File: config.mk
export PLATFORM = ihp-sg13g2
export DESIGN_NAME = tlc_phase_scheduler
export DESIGN_NICKNAME = d
export VERILOG_FILES = /design/src/rtl/tlc_phase_scheduler.sv
export SDC_FILE = /design/constraint.sdc
export NUM_CORES = 1
export LEC_CHECK = 0
export BUFFER_PORTS_ARGS = -buffer_cell sg13g2_buf_2
export CAP_MARGIN = 20
export CORE_MARGIN = 20
export CORE_UTILIZATION = 30
export DETAILED_ROUTE_END_ITERATION = 7
export PLACE_DENSITY_LB_ADDON = 0.25
export SYNTH_ARGS = -nofsm -noshare
export SYNTH_HDL_FRONTEND = slang
export SYNTH_SLANG_ARGS = --single-unit
File: constraint.sdc
create_clock -name Clk -period 1.45 [get_ports Clk]
set_clock_uncertainty 0.05 [all_clocks]
set_input_delay 0.2175 -clock Clk [delete_from_list [all_inputs] [get_ports Clk]]
set_output_delay 0.2175 -clock Clk [all_outputs]
set_load 0.005 [all_outputs]
File: src/rtl/tlc_phase_scheduler.sv
// rtl/tlc_phase_scheduler.sv - highway/farm traffic light phase scheduler with pedestrian walk phase
// Timers count cycles spent in the current state; each phase exits on its last cycle.
module tlc_phase_scheduler #(
  parameter int HWY_MIN  = 2000000000,
  parameter int FARM_MIN = 300000000,
  parameter int FARM_MAX = 1500000000,
  parameter int YEL      = 300000000,
  parameter int ALLRED   = 100000000,
  parameter int WALK     = 1000000000
) (
  input  logic       Clk,
  input  logic       Rst,
  input  logic       farmSensor,
  input  logic       pedButton,
  output logic [1:0] highwaySignal,
  output logic [1:0] farmSignal,
  output logic       walkSignal,
  output logic [2:0] state,
  output logic       RstCount
);

  typedef enum logic [2:0] {
    S_HWY_G  = 3'd0,
    S_HWY_Y  = 3'd1,
    S_AR_A   = 3'd2,
    S_FARM_G = 3'd3,
    S_FARM_Y = 3'd4,
    S_WALK   = 3'd5,
    S_AR_B   = 3'd6
  } state_t;

  localparam logic [1:0] LAMP_RED    = 2'b00;
  localparam logic [1:0] LAMP_YELLOW = 2'b01;
  localparam logic [1:0] LAMP_GREEN  = 2'b10;

  localparam logic [30:0] HWY_LIM   = 31'(HWY_MIN - 1);
  localparam logic [30:0] FMIN_LIM  = 31'(FARM_MIN - 1);
  localparam logic [30:0] FMAX_LIM  = 31'(FARM_MAX - 1);
  localparam logic [30:0] YEL_LIM   = 31'(YEL - 1);
  localparam logic [30:0] AR_LIM    = 31'(ALLRED - 1);
  localparam logic [30:0] WALK_LIM  = 31'(WALK - 1);
  localparam logic [30:0] COUNT_SAT = '1;

  state_t      state_q, state_d;
  logic [30:0] count_q, count_d;
  logic        ped_pending_q, ped_pending_d;
  logic        last_walk_q, last_walk_d;
  logic        enter_walk;

  always_ff @(posedge Clk or posedge Rst) begin
    if (Rst) begin
      state_q       <= S_HWY_G;
      count_q       <= '0;
      ped_pending_q <= 1'b0;
      last_walk_q   <= 1'b1;
    end else begin
      state_q       <= state_d;
      count_q       <= count_d;
      ped_pending_q <= ped_pending_d;
      last_walk_q   <= last_walk_d;
    end
  end

  always_comb begin
    state_d = state_q;
    case (state_q)
      S_HWY_G:  if (count_q >= HWY_LIM && (farmSensor || ped_pending_q)) state_d = S_HWY_Y;
      S_HWY_Y:  if (count_q == YEL_LIM) state_d = S_AR_A;
      S_AR_A: begin
        // With both requests waiting, alternate away from whichever was served last.
        if (count_q == AR_LIM) begin
          if (farmSensor && ped_pending_q) state_d = last_walk_q ? S_FARM_G : S_WALK;
          else if (farmSensor)             state_d = S_FARM_G;
          else if (ped_pending_q)          state_d = S_WALK;
          else                             state_d = S_HWY_G;
        end
      end
      S_FARM_G: if (count_q == FMAX_LIM || (count_q >= FMIN_LIM && !farmSensor)) state_d = S_FARM_Y;
      S_FARM_Y: if (count_q == YEL_LIM) state_d = S_AR_B;
      S_WALK:   if (count_q == WALK_LIM) state_d = S_AR_B;
      S_AR_B:   if (count_q == AR_LIM) state_d = S_HWY_G;
      default:  state_d = S_HWY_G;
    endcase

    RstCount = (state_d != state_q);
    count_d  = RstCount ? '0 : ((count_q == COUNT_SAT) ? count_q : count_q + 31'd1);

    enter_walk    = (state_d == S_WALK) && (state_q != S_WALK);
    ped_pending_d = enter_walk ? 1'b0 : (ped_pending_q || (pedButton && state_q != S_WALK));

    last_walk_d = last_walk_q;
    if (enter_walk) last_walk_d = 1'b1;
    else if (state_d == S_FARM_G && state_q != S_FARM_G) last_walk_d = 1'b0;
  end

  always_comb begin
    highwaySignal = LAMP_RED;
    farmSignal    = LAMP_RED;
    walkSignal    = 1'b0;
    case (state_q)
      S_HWY_G:  highwaySignal = LAMP_GREEN;
      S_HWY_Y:  highwaySignal = LAMP_YELLOW;
      S_FARM_G: farmSignal    = LAMP_GREEN;
      S_FARM_Y: farmSignal    = LAMP_YELLOW;
      S_WALK:   walkSignal    = 1'b1;
      default:  ;
    endcase
    state = state_q;
  end

endmodule

==> summary.md <==
| Metric | Value |
|---|---|
| Status | `finished, violations left` |
| Failing checks | `setup timing` |
| Max cap viols | `0` |
| Period utilization | `127%` |
| Final cell count without fillers | `440` |
| WL per Instance | `23.2 um` |
| Worst-skew pair later-pin latency | `230 ps` |
| Number of global-route vias before repair | `2664` |
| TritonRoute pass-1 iters | `4` |
| Commonest non-fill, non-tap cell in the layout | `buf_1` |
| Seq/Total Area, Yosys | `40.3%` |
| Final Hold Slack | `110 ps` |
| Crit Reg-Reg Startpoint | `count_q[14]` |
| Leakage | `544 nW` |
| Die Span Y | `approximately 160 um` |
| Dpl cell area | `between 5000 and 6000 um2` |
| Final setup viols | `36` |
| Dominant cells by area after synthesis | `dfrbpq_1, xor2_1, nor4_1, nand2_1, nand3_1` |
| Fmax | `0.544 GHz` |
| Syn nets | `between 200 and 300` |
| Post-layout util | `40.9%` |
| Final worst setup slack | `-388 ps` |
| Actual slew at the worst max-slew pin | `279 ps` |
| Flop2flop setup slack | `-340 ps` |
| Clock Path Buffers | `2` |
| Pre-CTS setup slack | `-178 ps` |
| Hold crit path type | `in -> reg` |
| Largest net degree at the start of global routing | `9` |
| Multi-input gate area | `2460 um2` |
| Nets@finish | `442` |
| Grt ovf | `0` |
| Vias per cell | `5.84` |
| Share of cells above drive strength 1 | `19.8%` |
| Kind of critical path | `reg -> out` |
| CP max-delay cell | `or4_1` |
| GPL Wtd Cong | `0.453` |
| Die X | `~160 um` |
| Cts bufs inserted | `9` |
| Antenna Diode Count | `0` |
| Startpoint Class | `register` |
| Row count | `31` |
| Largest area contributor in the netlist | `dfrbpq_1` |
| Ports | `13` |
| Maximum fanout along the worst path | `4` |
| Tmin final | `1840 ps` |
| I/O Buffers | `12` |
| Hold path startpoint | `pedButton` |
| Starting Density | `31.0%` |
| Area Overhead vs Synth | `32.0%` |
| Via count | `approximately 2600` |
| Cell area after layout | `roughly 5800 um2` |
| FF+latch area | `1770 um2` |
| Remaining DRCs | `0` |
| Cts-stage hold buffer count | `0` |
| Commonest cells after routing, fill and taps aside | `buf_1, buf_2, dfrbpq_1` |
| Pwr per Cell Area | `704 nW/um2` |
| TritonCTS clock tree | `done` |
| Core Region | `between 10000 and 15000 um2` |
| Final-report hold violation count | `0` |
| Ys Warns | `1` |
| Max-fanout violation count | `0` |
| CP Buf/Inv Count | `2` |
| Top cell type's share of synthesized area | `40.3%` |
| Total Routing Usage GR | `under 10%` |
| Crit path DAT | `between 1500 and 2000 ps` |
| Avg Cell Area, Syn | `15.1 um2` |
| CTS H-tree depth | `3` |
| Unique cell type count in the Yosys netlist | `34` |
| Synth Instances | `289` |
| CP max stage delay | `roughly 270 ps` |
| Final count of pins violating max slew | `0` |
| WHS Path Cells | `3` |
| Fill cell count | `a little over 900` |
| Tap Cells | `0` |
| Worst vdd ir | `10.4 mV` |
| Worst EP required | `1180 ps` |
| Sink Count | `36` |
| CTS clock-pin slew for the worst setup and hold paths | `40 ps` |
| Hold Path Sink | `ped_pending_q` |
| R2R depth | `12` |
| Detailed Place HPWL | `7920 um` |
| Synthesized area | `~4400 um2` |
| Setup tns final | `-7540 ps` |
| Initial antenna violation count | `0` |
| Wire length of the first global-routing pass | `16600 um` |
| Dominant synthesized flop cell | `dfrbpq_1` |
| Cell family with most CP delay | `simple AND/OR/NAND/NOR gates` |
| Power Total | `4.07 mW` |
| Drt total wl | `10200 um` |
| Total Die Area | `between 20000 and 30000 um2` |
| Post-Place Cells | `~400` |
| R2R Path End | `count_q[11]` |
| Worst relative slew slack | `88.9%` |
| Worst-path cell chain | `nor4_2 > nand4_1 > or4_1 > a22oi_1 > a22oi_1 > o21ai_1 > buf_8 > buf_2` |
| CP endpoint kind | `output pin` |
| Setup repair after global routing missed its margin | `true` |
| Most frequent CP cell | `a22oi_1` |
| Root Buffer | `buf_4` |
| Yosys reg bits | `36` |
| Routed Antenna Nets | `0` |
| Initial DRC count | `111` |
[sequential cells by signal (all words and copies together), names as in the netlist]
signal,cells
last_walk_q,1
state,3
ped_pending_q,1
count_q,31
[Yosys cell counts, types with 11 or more instances]
cell,instances
nand3_1,18
a21oi_1,12
inv_1,15
nor2_1,20
nand4_1,12
o21ai_1,12
nand2b_1,11
xor2_1,18
and2_1,11
dfrbpq_1,36
nor4_1,21
nand2_1,28
[layer usage]
| layer | wire (um) | track usage (%) | up-vias |
|---|---|---|---|
| Metal1 | - | - | 1362 |
| Metal2 | 5290 | 14.6 | 1135 |
| Metal3 | 4440 | 8.79 | 68 |
| Metal4 | 466 | 0 | 3 |
| Metal5 | 14 | 0 | - |
[cells by family after synthesis]
| logic type | count (synthesis) | share of synthesized area (%) |
|---|---|---|
| compound gates | 35 | 8.13 |
| xor+xnor | 23 | 7.63 |
| buf+inv | 25 | 5.93 |
| flops | 36 | 40.3 |
| simple gates | 170 | 38.0 |
[repair_timing]
| item | CTS | global route |
|---|---|---|
| gates cloned | 0 | 0 |
| setup buffers | 14 | 10 |
| setup endpoints to repair | 37 | 37 |
| pin swaps | 12 | 7 |
| resized for setup | 32 | 10 |
[how the worst max path moves through the flow]
| stage | startpoint | endpoint | slack (ps) | cells after the start |
|---|---|---|---|---|
| 2_1_floorplan | count_q[5] | RstCount | -60 | 9 |
| 3_3_place_gp | count_q[14] | RstCount | -200 | 8 |
| 3_5_place_dp | count_q[14] | RstCount | -180 | 8 |
| 4_1_cts | count_q[7] | RstCount | -370 | 8 |
| 5_1_grt | count_q[17] | RstCount | -520 | 8 |
| 6_report | count_q[14] | RstCount | -390 | 8 |
[final cells by class]
class                      count  share of cell area, %
clock inverter                 4                  0.377
sequential                    36                   30.7
timing repair buffer         148                   22.7
inverter                      15                   1.41
clock buffer                   9                   2.26
multi-input combinational    228                   42.6
[tightest hold or removal path, cell delays in order]
cell,delay (ps)
buf_2,60
nand3_1,40
o21ai_1,40
[power by group]
part | switching (mW) | total (mW) | internal (mW)
Clock | 0.248 | 0.484 | 0.236
Sequential | 0.210 | 2.08 | 1.87
Combinational | 0.729 | 1.50 | 0.774
Power figures use the tool's default switching activity.
